## src/rtl/count_cmd_pkg.sv

```systemverilog
// Shared definitions for the count command controller: default sizes,
// opcode values and the controller state encoding.
package count_cmd_pkg;

  // Default sizing of the controller and its window timer.
  localparam int CMD_W_DEF     = 16;
  localparam int OP_W_DEF      = 4;
  localparam int NUM_CH_DEF    = 4;
  localparam int WIN_SHIFT_DEF = 10;

  // Opcode values carried in the top OP_W bits of a command word.
  localparam int unsigned OP_LEGACY     = 0;
  localparam int unsigned OP_SET_MASK   = 1;
  localparam int unsigned OP_SET_WIN    = 2;
  localparam int unsigned OP_START_TIM  = 3;
  localparam int unsigned OP_START_CONT = 4;
  localparam int unsigned OP_STOP       = 5;
  localparam int unsigned OP_CLEAR      = 6;

  // Controller states; DONE is the single latch cycle after a timed window.
  typedef enum logic [1:0] {
    ST_IDLE      = 2'd0,
    ST_RUN_CONT  = 2'd1,
    ST_RUN_TIMED = 2'd2,
    ST_DONE      = 2'd3
  } state_e;

  // Timer width: wide enough for the largest argument shifted by WIN_SHIFT.
  function automatic int timer_width(input int cmd_w, input int op_w, input int win_shift);
    return cmd_w - op_w + win_shift;
  endfunction

endpackage

```

## src/rtl/window_timer.sv

```systemverilog
// Load/enable down-counter for the timed counting window. expire_o is high
// during the last enabled cycle of the window, so the FSM can leave the run
// state on the same edge the count reaches zero.
module window_timer #(
  parameter int W = 16
) (
  input  logic         clk_i,
  input  logic         rst_ni,
  input  logic         load_i,
  input  logic         en_i,
  input  logic [W-1:0] load_val_i,
  output logic         expire_o
);

  logic [W-1:0] count_q;

  // Load takes priority; otherwise count down while enabled, stopping at zero.
  always_ff @(posedge clk_i or negedge rst_ni) begin
    if (!rst_ni) begin
      count_q <= '0;
    end else if (load_i) begin
      count_q <= load_val_i;
    end else if (en_i && (count_q != '0)) begin
      count_q <= count_q - 1'b1;
    end
  end

  // Last cycle of the window: enabled and one tick remaining.
  always_comb begin
    expire_o = en_i && !load_i && (count_q == W'(1));
  end

endmodule

```

## src/rtl/count_cmd_controller.sv

```systemverilog
// Command decoder and run-state controller sitting between the SPI slave and
// the channel counters.
//
// Handshake: CMD_VALID is a one-cycle strobe with no back-pressure. COMMAND
// is sampled only on a rising edge where CMD_VALID=1; every strobed word is
// either executed or dropped with CMD_ERR set. All outputs are registered and
// reflect an accepted command in the cycle after the accepting edge.
module count_cmd_controller
  import count_cmd_pkg::*;
#(
  parameter int CMD_W     = CMD_W_DEF,
  parameter int OP_W      = OP_W_DEF,
  parameter int NUM_CH    = NUM_CH_DEF,
  parameter int WIN_SHIFT = WIN_SHIFT_DEF
) (
  input  logic              CLK,
  input  logic              RST_N,
  input  logic              CMD_VALID,
  input  logic [CMD_W-1:0]  COMMAND,
  output logic [NUM_CH-1:0] START_COUNT,
  output logic              CLEAR_COUNT,
  output logic              LATCH,
  output logic              BUSY,
  output logic              CMD_ERR,
  output state_e            STATE_DBG
);

  localparam int ARG_W = CMD_W - OP_W;
  localparam int TIM_W = timer_width(CMD_W, OP_W, WIN_SHIFT);

  logic [OP_W-1:0]   op;
  logic [ARG_W-1:0]  arg;

  state_e            state_q, state_d;
  logic [NUM_CH-1:0] mask_q, mask_d;
  logic [ARG_W-1:0]  win_q, win_d;
  logic              err_d, clear_d;
  logic [NUM_CH-1:0] start_count_q;
  logic              clear_q, latch_q, busy_q, err_q;

  logic              idle_like, running;
  logic              tim_load, tim_en, tim_expire;
  logic [TIM_W-1:0]  tim_load_val;

  assign op  = COMMAND[CMD_W-1 -: OP_W];
  assign arg = COMMAND[ARG_W-1:0];

  assign tim_load_val = TIM_W'(win_q) << WIN_SHIFT;
  assign tim_en       = (state_q == ST_RUN_TIMED);

  window_timer #(
    .W (TIM_W)
  ) u_window_timer (
    .clk_i      (CLK),
    .rst_ni     (RST_N),
    .load_i     (tim_load),
    .en_i       (tim_en),
    .load_val_i (tim_load_val),
    .expire_o   (tim_expire)
  );

  // Next-state decode: window expiry first, then the strobed command, so a
  // STOP on the expiry cycle overrides the move to DONE.
  always_comb begin
    state_d   = state_q;
    mask_d    = mask_q;
    win_d     = win_q;
    err_d     = err_q;
    clear_d   = 1'b0;
    tim_load  = 1'b0;
    idle_like = (state_q == ST_IDLE) || (state_q == ST_DONE);
    running   = (state_q == ST_RUN_CONT) || (state_q == ST_RUN_TIMED);

    if (state_q == ST_DONE) begin
      state_d = ST_IDLE;
    end
    if ((state_q == ST_RUN_TIMED) && tim_expire) begin
      state_d = ST_DONE;
    end

    if (CMD_VALID) begin
      case (op)
        OP_W'(OP_LEGACY): begin
          if (arg == ARG_W'(0)) begin
            if (running) state_d = ST_IDLE;
          end else if ((arg == ARG_W'(1)) && idle_like) begin
            mask_d  = '1;
            state_d = ST_RUN_CONT;
          end else begin
            err_d = 1'b1;
          end
        end
        OP_W'(OP_SET_MASK): begin
          if (idle_like) mask_d = arg[NUM_CH-1:0];
          else           err_d  = 1'b1;
        end
        OP_W'(OP_SET_WIN): begin
          if (idle_like && (arg != '0)) win_d = arg;
          else                          err_d = 1'b1;
        end
        OP_W'(OP_START_TIM): begin
          if (idle_like && (mask_q != '0)) begin
            state_d  = ST_RUN_TIMED;
            tim_load = 1'b1;
          end else begin
            err_d = 1'b1;
          end
        end
        OP_W'(OP_START_CONT): begin
          if (idle_like && (mask_q != '0)) state_d = ST_RUN_CONT;
          else                             err_d   = 1'b1;
        end
        OP_W'(OP_STOP): begin
          if (running) state_d = ST_IDLE;
        end
        OP_W'(OP_CLEAR): begin
          if (idle_like) begin
            clear_d = 1'b1;
            err_d   = 1'b0;
          end else begin
            err_d = 1'b1;
          end
        end
        default: err_d = 1'b1;
      endcase
    end
  end

  // State, configuration and output registers; outputs are decoded from the
  // next state so they change exactly one cycle after an accepted command.
  always_ff @(posedge CLK or negedge RST_N) begin
    if (!RST_N) begin
      state_q       <= ST_IDLE;
      mask_q        <= '1;
      win_q         <= ARG_W'(1);
      start_count_q <= '0;
      clear_q       <= 1'b0;
      latch_q       <= 1'b0;
      busy_q        <= 1'b0;
      err_q         <= 1'b0;
    end else begin
      state_q       <= state_d;
      mask_q        <= mask_d;
      win_q         <= win_d;
      start_count_q <= ((state_d == ST_RUN_CONT) || (state_d == ST_RUN_TIMED)) ? mask_d : '0;
      clear_q       <= clear_d;
      latch_q       <= (state_d == ST_DONE);
      busy_q        <= (state_d == ST_RUN_CONT) || (state_d == ST_RUN_TIMED);
      err_q         <= err_d;
    end
  end

  assign START_COUNT = start_count_q;
  assign CLEAR_COUNT = clear_q;
  assign LATCH       = latch_q;
  assign BUSY        = busy_q;
  assign CMD_ERR     = err_q;
  assign STATE_DBG   = state_q;

endmodule

```

## config.mk

```make
export PLATFORM = asap7
export DESIGN_NAME = count_cmd_controller
export DESIGN_NICKNAME = d
export VERILOG_FILES = /design/src/rtl/count_cmd_pkg.sv /design/src/rtl/window_timer.sv /design/src/rtl/count_cmd_controller.sv
export SDC_FILE = /design/constraint.sdc
export NUM_CORES = 1
export LEC_CHECK = 0
export ABC_AREA = 1
export BUFFER_PORTS_ARGS = -buffer_cell BUFx2_ASAP7_75t_R
export CORE_MARGIN = 2
export CORE_UTILIZATION = 35
export CORNER = TC
export DETAILED_ROUTE_END_ITERATION = 12
export PLACE_DENSITY_LB_ADDON = 0.12
export SYNTH_ARGS = -nofsm -noshare
export SYNTH_HDL_FRONTEND = slang
export SYNTH_SLANG_ARGS = --single-unit
```

## constraint.sdc

```tcl
# times in ps, capacitances in fF
create_clock -name CLK -period 570 [get_ports CLK]
set_clock_uncertainty 20 [all_clocks]
set_input_delay 85.5 -clock CLK [delete_from_list [all_inputs] [get_ports CLK]]
set_output_delay 85.5 -clock CLK [all_outputs]
set_load 0.5 [all_outputs]
```

==> results.toml, run 1 <==
[routing]
via_per_inst = 5.88
drt-initial-drc-count = 70
routed_wl_um = 844
wl_per_cell_um = 1.68
drtPass1Iterations = 4
wl_m2_um = 347
dr_wl_m4_um = 45
dr_wl_m3_um = 422
drtAntennaViolNets = 0
dr.max_layer_used = "M5"
drcViolationCount = 0
vias = 2953

[cts]
clk_latency_ps = 59
cts_resized = 0
ctsHoldBuffers = 0
cts_num_sinks = 48
htreeDepth = 2
cts_tree = "built"
cts_buffers = 5
cts-root-buf = "BUFx4"
postCtsSetupBuffers = 0
cts_max_path_buffers = 2
clk_pin_slew_ps = 27

[critical_path]
crit_type = "register to register"
arrival_ps = 424
path_cells = "NAND2x2, NOR2x2, NAND2x2, NOR2x2, AOI21x1, NOR2x2, AO21x1, AOI21x1"
start_kind = "register"
path_delay_family = "simple AND/OR/NAND/NOR gates"
crit_top_cell = "NOR2x2"
cp_slowest_stage_delay_ps = 83
crit_required_ps = 592
worstSetupEndpointType = "register"
cp_max_fo = 11
cpMaxStageDelayCell = "DFFASRHQNx1"
crit_buf_inv = 0

[placed_design]
portBuffers = 28
post_dp_cell_area_um2 = 51.8
dp_slack_ps = 162
hpwlAfterDp_um = 668
place_congestion = 0.515

[worst_hold_path]
min_path_type = "input pin to register"

[global_route]
grt_pass1_wl_um = 1370
grt_start_max_net_pins = 49
overflow = 0
track_usage = 0.0447
first_global_vias = 2757

[sta]
min_period_over_period = 0.705
max_freq_ghz = 2.49
fin_setup_tns_ps = 0
max_slew_margin = 0.276
rsz0062_at_grt = "false"
worst_pin_slew_ps = 232
layout_setup_ws_ps = 168
finalHoldViolCount = 0
setup_violations = 0
layout_min_cycle_time_ps = 402
slew_viol_final = 0

[logic_synthesis]
netlist_area_um2 = 45.8
synth_seq_cells = 48
yosysWarnings = 1
yosysSeqAreaShare = 0.398
postSynthAreaPerCell_um2 = 0.133
synthDistinctLibCells = 28
synthCells = 344

[finish]
drive_above_1_share = 0.214
area_growth_pct = 14.9
fill_cells = 672
diodes = 0
nNetsFinal = 439
stdcell_area_um2 = 52.6

[floorplanning]
die_area_um2 = 238
core_area_um2 = 126
chipHeight_um = 15.4
die_x_um = 15.4
row_count = 41
io_pins = 29
initial_core_util = 0.365

[outcome]
outcome = "completed"

[pwr]
ir_drop_mv = 1.78
power_per_cell_area_nw_per_um2 = 6940
p_leak_nw = 35.5

[run]
drv_cap = 0
==> cells by family after synthesis <==
logic type      share of synthesized area
flops                               0.398
simple gates                        0.295
other cells                      0.000956
buf+inv                            0.0637
xor+xnor                           0.0280
compound gates                      0.215
==> per-stage QoR <==
step	total power [mW]	cells	util	hold WS [ps]
after floorplan	0.290	391	-	36.2
after global placement	0.312	495	0.412	38.4
after detailed placement	0.312	495	0.412	39.2
after CTS	0.369	502	0.419	24.1
after global routing	0.382	502	0.419	20.9
final	0.365	502	0.419	27.2
==> final timing paths <==
kind | startpoint | end | slack, ps | cells after the start
hold / removal | COMMAND[8] | win_q[8]$_DFFE_PN0P_ | 27 | 2
setup reg to reg | u_window_timer.count_q[0]$_DFFE_PN0P_ | u_window_timer.count_q[11]$_DFFE_PN0P_ | 168 | 8
max in group asynchronous | RST_N | win_q[0]$_DFFE_PN1P_ | 384 | 1
setup / recovery | u_window_timer.count_q[0]$_DFFE_PN0P_ | u_window_timer.count_q[11]$_DFFE_PN0P_ | 168 | 8
hold reg to reg | CMD_ERR$_DFFE_PN0P_ | CMD_ERR$_DFFE_PN0P_ | 39 | 1
min in group asynchronous | RST_N | u_window_timer.count_q[3]$_DFFE_PN0P_ | 49 | 1
==> worst reg2reg max path, stage delays in order, from the launching register on <==
cell	delay [ps]
DFFASRHQNx1	83
NAND2x2	36
NOR2x2	23
NAND2x2	27
NOR2x2	24
AOI21x1	62
NOR2x2	59
AO21x1	39
AOI21x1	13
==> sequential cells by signal, summed over array words and instances, names as in the netlist <==
signal / flops
BUSY: 1
CLEAR_COUNT: 1
LATCH: 1
u_window_timer.count_q: 22
mask_q: 4
STATE_DBG: 2
win_q: 12
START_COUNT: 4
CMD_ERR: 1
==> power by group <==
part	switching, mW	total [mW]	leakage (nW)	internal, mW
sequential	0.0304	0.161	8.53	0.130
clock	0.0327	0.0568	1.01	0.0242
combinational	0.0814	0.147	26.0	0.0656
==> metal layers <==
metal	vias up	global-route usage
M1	1192	-
M2	1655	0.0955
M3	83	0.0901
M4	23	0.0177
M5	0	0.0143
M6	0	0
M7	-	0
==> cell type report <==
type | count | area [µm²] | share of cell area
clock buffers | 6 | 0.714 | 0.0136
clock inverters | 1 | 0.0875 | 0.00166
inverters | 50 | 2.35 | 0.0446
multi-input cells | 238 | 24.6 | 0.468
flip-flops and latches | 48 | 18.2 | 0.346
well taps | 82 | 2.39 | 0.0455
tie cells | 48 | 2.10 | 0.0399
repair buffers | 29 | 2.13 | 0.0405
==> cells in the mapped netlist <==
cell,instances,area (µm²)
DFFASRHQNx1,48,18.2
NOR2x2,3,0.437
XOR2x2,4,0.642
NOR3x1,2,0.321
BUFx2,5,0.365
AOI211x1,1,0.175
OAI22x1,2,0.292
NAND2x2,4,0.583
NAND3x1,3,0.481
NAND2x1,60,5.25
NOR2x1,39,3.41
OA21x2,19,1.94
NOR3x2,1,0.292
TIEHIx1,1,0.0437
INVx1,47,2.06
AND3x1,10,0.875
AOI21x1,24,2.80
AOI221x1,2,0.408
OR3x1,5,0.437
XNOR2x2,4,0.642
AO21x1,13,1.14
INVx2,1,0.0583
INVx6,2,0.233
BUFx4f,1,0.117
BUFx3,1,0.0875
AOI22x1,2,0.292
OAI21x1,24,2.80
AND2x2,16,1.40
==> cell usage in the layout (no fill, tap or decap), drive strengths merged <==
cell,instances
AOI211,1
TIEHI,48
AOI22,2
OAI21,24
XNOR2,4
AND2,16
NAND2,64
BUF,35
OAI22,2
NOR2,42
NAND3,3
INV,51
DFFASRHQN,48
AOI221,2
NOR3,3
XOR2,4
OR3,5
AND3,10
AOI21,24
AO21,13
OA21,19
Note: power is estimated with default switching activity, not from simulation.
==> run 2: changes to the inputs <==
==> constraint.sdc (replaced) <==
# times in ps, capacitances in fF
create_clock -name CLK -period 380 [get_ports CLK]
set_clock_uncertainty 20 [all_clocks]
set_input_delay 57 -clock CLK [delete_from_list [all_inputs] [get_ports CLK]]
set_output_delay 57 -clock CLK [all_outputs]
set_load 0.5 [all_outputs]
==> results.toml, run 2 (synthesized netlist as in run 1, its figures left out) <==
[routing]
vias = 3069
routed_wl_um = 876
drtAntennaViolNets = 0
drt-initial-drc-count = 71
wl_per_cell_um = 1.68
via_per_inst = 5.88
drcViolationCount = 0
drtPass1Iterations = 2

[critical_path]
crit_type = "register to register"
r2r-start = "u_window_timer.count_q[1]$_DFFE_PN0P_"
worstSetupEndpointType = "register"
crit_required_ps = 403
worstRegToRegCells = 8
critical_path.startpoint = "u_window_timer.count_q[1]$_DFFE_PN0P_"
rr_endpoint = "u_window_timer.count_q[11]$_DFFE_PN0P_"
arrival_ps = 381
rrSetupSlack_ps = 22
cp_max_fo = 10
start_kind = "register"

[cts]
cts_num_sinks = 48
cts-root-buf = "BUFx4"
cts_tree = "built"
cts_max_path_buffers = 2
htreeDepth = 2
clk_latency_ps = 59
clk_pin_slew_ps = 28
cts_buffers = 5

[sta]
max_slew_margin = 0.635
min_period_over_period = 0.942
worst_pin_slew_ps = 117
layout_min_cycle_time_ps = 358
finalHoldViolCount = 0
setup_violations = 0
slew_viol_final = 0
layout_setup_ws_ps = 21.9
hold_slack_ps = 3.97
rsz0062_at_grt = "false"
fin_setup_tns_ps = 0
max_freq_ghz = 2.79

[finish]
largest_reg_flops = 22
mostFrequentLayoutCell = "NAND2x1"
top_regs = "u_window_timer.count_q x22, win_q x12"
nNetsFinal = 458
final_cell_mix = "NAND2x1, DFFASRHQNx1, TIEHIx1"
area_growth_pct = 18.6
top_register = "u_window_timer.count_q"
drive_above_1_share = 0.250
diodes = 0
fin_util = 0.433
fill_cells = 665

[floorplanning]
initial_core_util = 0.365
row_count = 41
core_area_um2 = 126
die_area_um2 = 238
chipHeight_um = 15.4
die_x_um = 15.4
io_pins = 29

[pwr]
power_per_cell_area_nw_per_um2 = 10500
switching_share = 0.386
finalPower_mw = 0.570
clock_power_share = 0.172
p_leak_nw = 37.8
p_seq_frac = 0.415
p_sw_mw = 0.220
combPwrFrac = 0.413
ir_drop_mv = 2.69
p_int_mw = 0.350

[placed_design]
hpwlAfterDp_um = 696
portBuffers = 28
place_congestion = 0.519
dp_slack_ps = 21.6

[run]
drv_cap = 0

[outcome]
outcome = "completed"

[global_route]
overflow = 0
first_global_vias = 2816
track_usage = 0.0460
grt_pass1_wl_um = 1430
grt_start_max_net_pins = 26

[worst_hold_path]
min_path_type = "input pin to register"
whs_endpoint = "win_q[2]$_DFFE_PN0P_"
hp-start = "COMMAND[2]"
min_delay_path_depth = 2
run 2: final cells by class:
type / count / area, µm² / area share
tap: 82 / 2.39 / 0.0440
timing repair buffer: 48 / 3.63 / 0.0669
clock buffer: 7 / 0.919 / 0.0169
inverter: 50 / 2.35 / 0.0432
tie: 48 / 2.10 / 0.0387
clock inverter: 1 / 0.102 / 0.00188
sequential: 48 / 18.2 / 0.335
multi-input combinational: 238 / 24.6 / 0.453
run 2: worst max path at each step:
stage | end | depth (start not counted)
2_1_floorplan | u_window_timer.count_q[11]$_DFFE_PN0P_ | 8
3_3_place_gp | u_window_timer.count_q[20]$_DFFE_PN0P_ | 8
3_5_place_dp | u_window_timer.count_q[11]$_DFFE_PN0P_ | 8
4_1_cts | u_window_timer.count_q[11]$_DFFE_PN0P_ | 8
5_1_grt | u_window_timer.count_q[11]$_DFFE_PN0P_ | 8
6_report | u_window_timer.count_q[11]$_DFFE_PN0P_ | 8
run 2: per-stage QoR:
step / std cells / cell area (µm²)
floorplan: 391 / 47.8
global placement: 503 / 52.5
detailed placement: 503 / 52.5
CTS: 522 / 54.3
global route: 522 / 54.3
finish: 522 / 54.3
run 2: critical path, cell delays in order (launching register included):
cell	delay, ps
DFFASRHQNx1	80
NAND2x2	31
NOR2x2	22
NAND2x2	27
NOR2x2	23
AOI21x1	42
NOR2x2	45
AO21x1	35
AOI21x1	13
run 2: repair_timing:
action,CTS,global route
resized for setup,0,0
hold buffers,11,0
hold endpoints to repair,28,0
setup buffers,0,0
run 2: power groups by stage:
stage | logic (mW) | clock network (mW) | registers (mW)
2_1_floorplan | 0.195 | 0 | 0.240
3_3_place_gp | 0.235 | 0 | 0.242
3_5_place_dp | 0.236 | 0 | 0.242
4_1_cts | 0.238 | 0.101 | 0.237
5_1_grt | 0.251 | 0.105 | 0.241
6_report | 0.236 | 0.0979 | 0.237
run 2: routing by layer:
layer  up-vias  wire length [µm]  share of wire  track usage
M7           -                 0              0            0
M6           0                 0              0            0
M5           0                25          0.029       0.0138
M4          24                41          0.047       0.0128
M3          88               457           0.52       0.0968
M2        1726               352           0.40       0.0990
M1        1231                 -              -            -
==> run 3: changes to the inputs <==
--- a/config.mk
+++ b/config.mk
@@ -8,7 +8,7 @@
 export ABC_AREA = 1
 export BUFFER_PORTS_ARGS = -buffer_cell BUFx2_ASAP7_75t_R
 export CORE_MARGIN = 2
-export CORE_UTILIZATION = 35
+export CORE_UTILIZATION = 60
 export CORNER = TC
 export DETAILED_ROUTE_END_ITERATION = 12
 export PLACE_DENSITY_LB_ADDON = 0.12
==> results.toml, run 3 (synthesized netlist as in run 1, its figures left out) <==
[floorplanning]
chipHeight_um = 12.7
die_area_um2 = 162
initial_core_util = 0.633
core_area_um2 = 72.3
row_count = 31
io_pins = 29
die_x_um = 12.7

[critical_path]
crit_required_ps = 401
start_kind = "register"
crit_type = "register to register"
worstSetupEndpointType = "register"
cp_max_fo = 17
arrival_ps = 379

[cts]
clk_latency_ps = 58
htreeDepth = 2
cts_buffers = 5
cts_max_path_buffers = 2
cts_tree = "built"
cts-root-buf = "BUFx2"
clk_pin_slew_ps = 46
cts_num_sinks = 48
cts_resized = 0

[placed_design]
place_congestion = 0.551
portBuffers = 28
place_inst = 480
hpwlAfterDp_um = 633
dp_slack_ps = 23.6
post_dp_cell_area_um2 = 51.7

[routing]
routed_wl_um = 793
drtPass1Iterations = 3
vias = 3069
drtAntennaViolNets = 0
wl_per_cell_um = 1.57
drt-initial-drc-count = 53
drcViolationCount = 0
via_per_inst = 6.09

[finish]
diodes = 0
drive_above_1_share = 0.253
area_growth_pct = 17.1
layout.area.seq_um2 = 18.2
top_regs = "u_window_timer.count_q x22, win_q x12"
fin_util = 0.741
final_cell_mix = "NAND2x1, BUFx2, DFFASRHQNx1, TIEHIx1, INVx1"
fill_cells = 385
mostFrequentLayoutCell = "NAND2x1"
multiInputGateArea_um2 = 24.6
nNetsFinal = 460
top_register = "u_window_timer.count_q"
stdcell_area_um2 = 53.6
finalNonFillerCells = 504
largest_reg_flops = 22

[global_route]
track_usage = 0.0605
overflow = 0
first_global_vias = 2979
grt_pass1_wl_um = 1320
grt_start_max_net_pins = 27

[sta]
max_slew_margin = 0.769
max_freq_ghz = 2.79
slew_viol_final = 0
layout_min_cycle_time_ps = 358
fin_setup_tns_ps = 0
layout_setup_ws_ps = 22.1
setup_violations = 0
hold_slack_ps = 11.0
worst_pin_slew_ps = 73.9
rsz0062_at_grt = "false"
finalHoldViolCount = 0
min_period_over_period = 0.942

[pwr]
ir_drop_mv = 2.67
power_per_cell_area_nw_per_um2 = 10100
finalPower_mw = 0.544
p_leak_nw = 37.3

[run]
drv_cap = 0

[outcome]
outcome = "completed"

[worst_hold_path]
min_path_type = "input pin to register"
[run 3: report_power, final]
group	internal, mW	leakage [nW]	switching (mW)	total (mW)
Clock	0.0269	0.827	0.0495	0.0765
Sequential	0.195	8.53	0.0463	0.241
Combinational	0.102	27.9	0.125	0.226
[run 3: worst paths after layout]
path	end	slack (ps)	cells after the start	startpoint
min in group asynchronous	win_q[0]$_DFFE_PN1P_	13	4	RST_N
max	u_window_timer.count_q[20]$_DFFE_PN0P_	22	8	STATE_DBG[0]$_DFF_PN0_
min reg2reg	CMD_ERR$_DFFE_PN0P_	39	1	CMD_ERR$_DFFE_PN0P_
max reg2reg	u_window_timer.count_q[20]$_DFFE_PN0P_	22	8	STATE_DBG[0]$_DFF_PN0_
min	win_q[8]$_DFFE_PN0P_	11	3	COMMAND[8]
max in group asynchronous	mask_q[3]$_DFF_PN1_	248	5	RST_N
[run 3: worst max-delay path, stage by stage (launching register included)]
cell,delay [ps]
DFFASRHQNx1,83
XOR2x2,57
NOR3x2,32
NAND2x2,25
INVx6,22
NOR2x2,38
INVx6,22
AO21x1,27
NAND2x1,11
[run 3: routing by layer]
layer	routed length, µm	up-vias	GRT usage
M7	0	-	0
M5	21	0	0.0134
M6	0	0	0
M2	279	1676	0.125
M4	66	26	0.0184
M3	426	132	0.134
M1	-	1235	-
[run 3: final cells by class]
class | count | area share
Tie cell | 48 | 0.0392
Multi-Input combinational cell | 238 | 0.459
Timing Repair Buffer | 50 | 0.0707
Clock buffer | 6 | 0.0106
Inverter | 50 | 0.0438
Sequential cell | 48 | 0.340
Tap cell | 62 | 0.0337
Clock inverter | 2 | 0.00299
[run 3: repair_timing]
item / 4_1_cts / 5_1_grt
endpoints found under the hold margin: 24 / 0
hold buffers: 16 / 0
setup buffers: 0 / 0
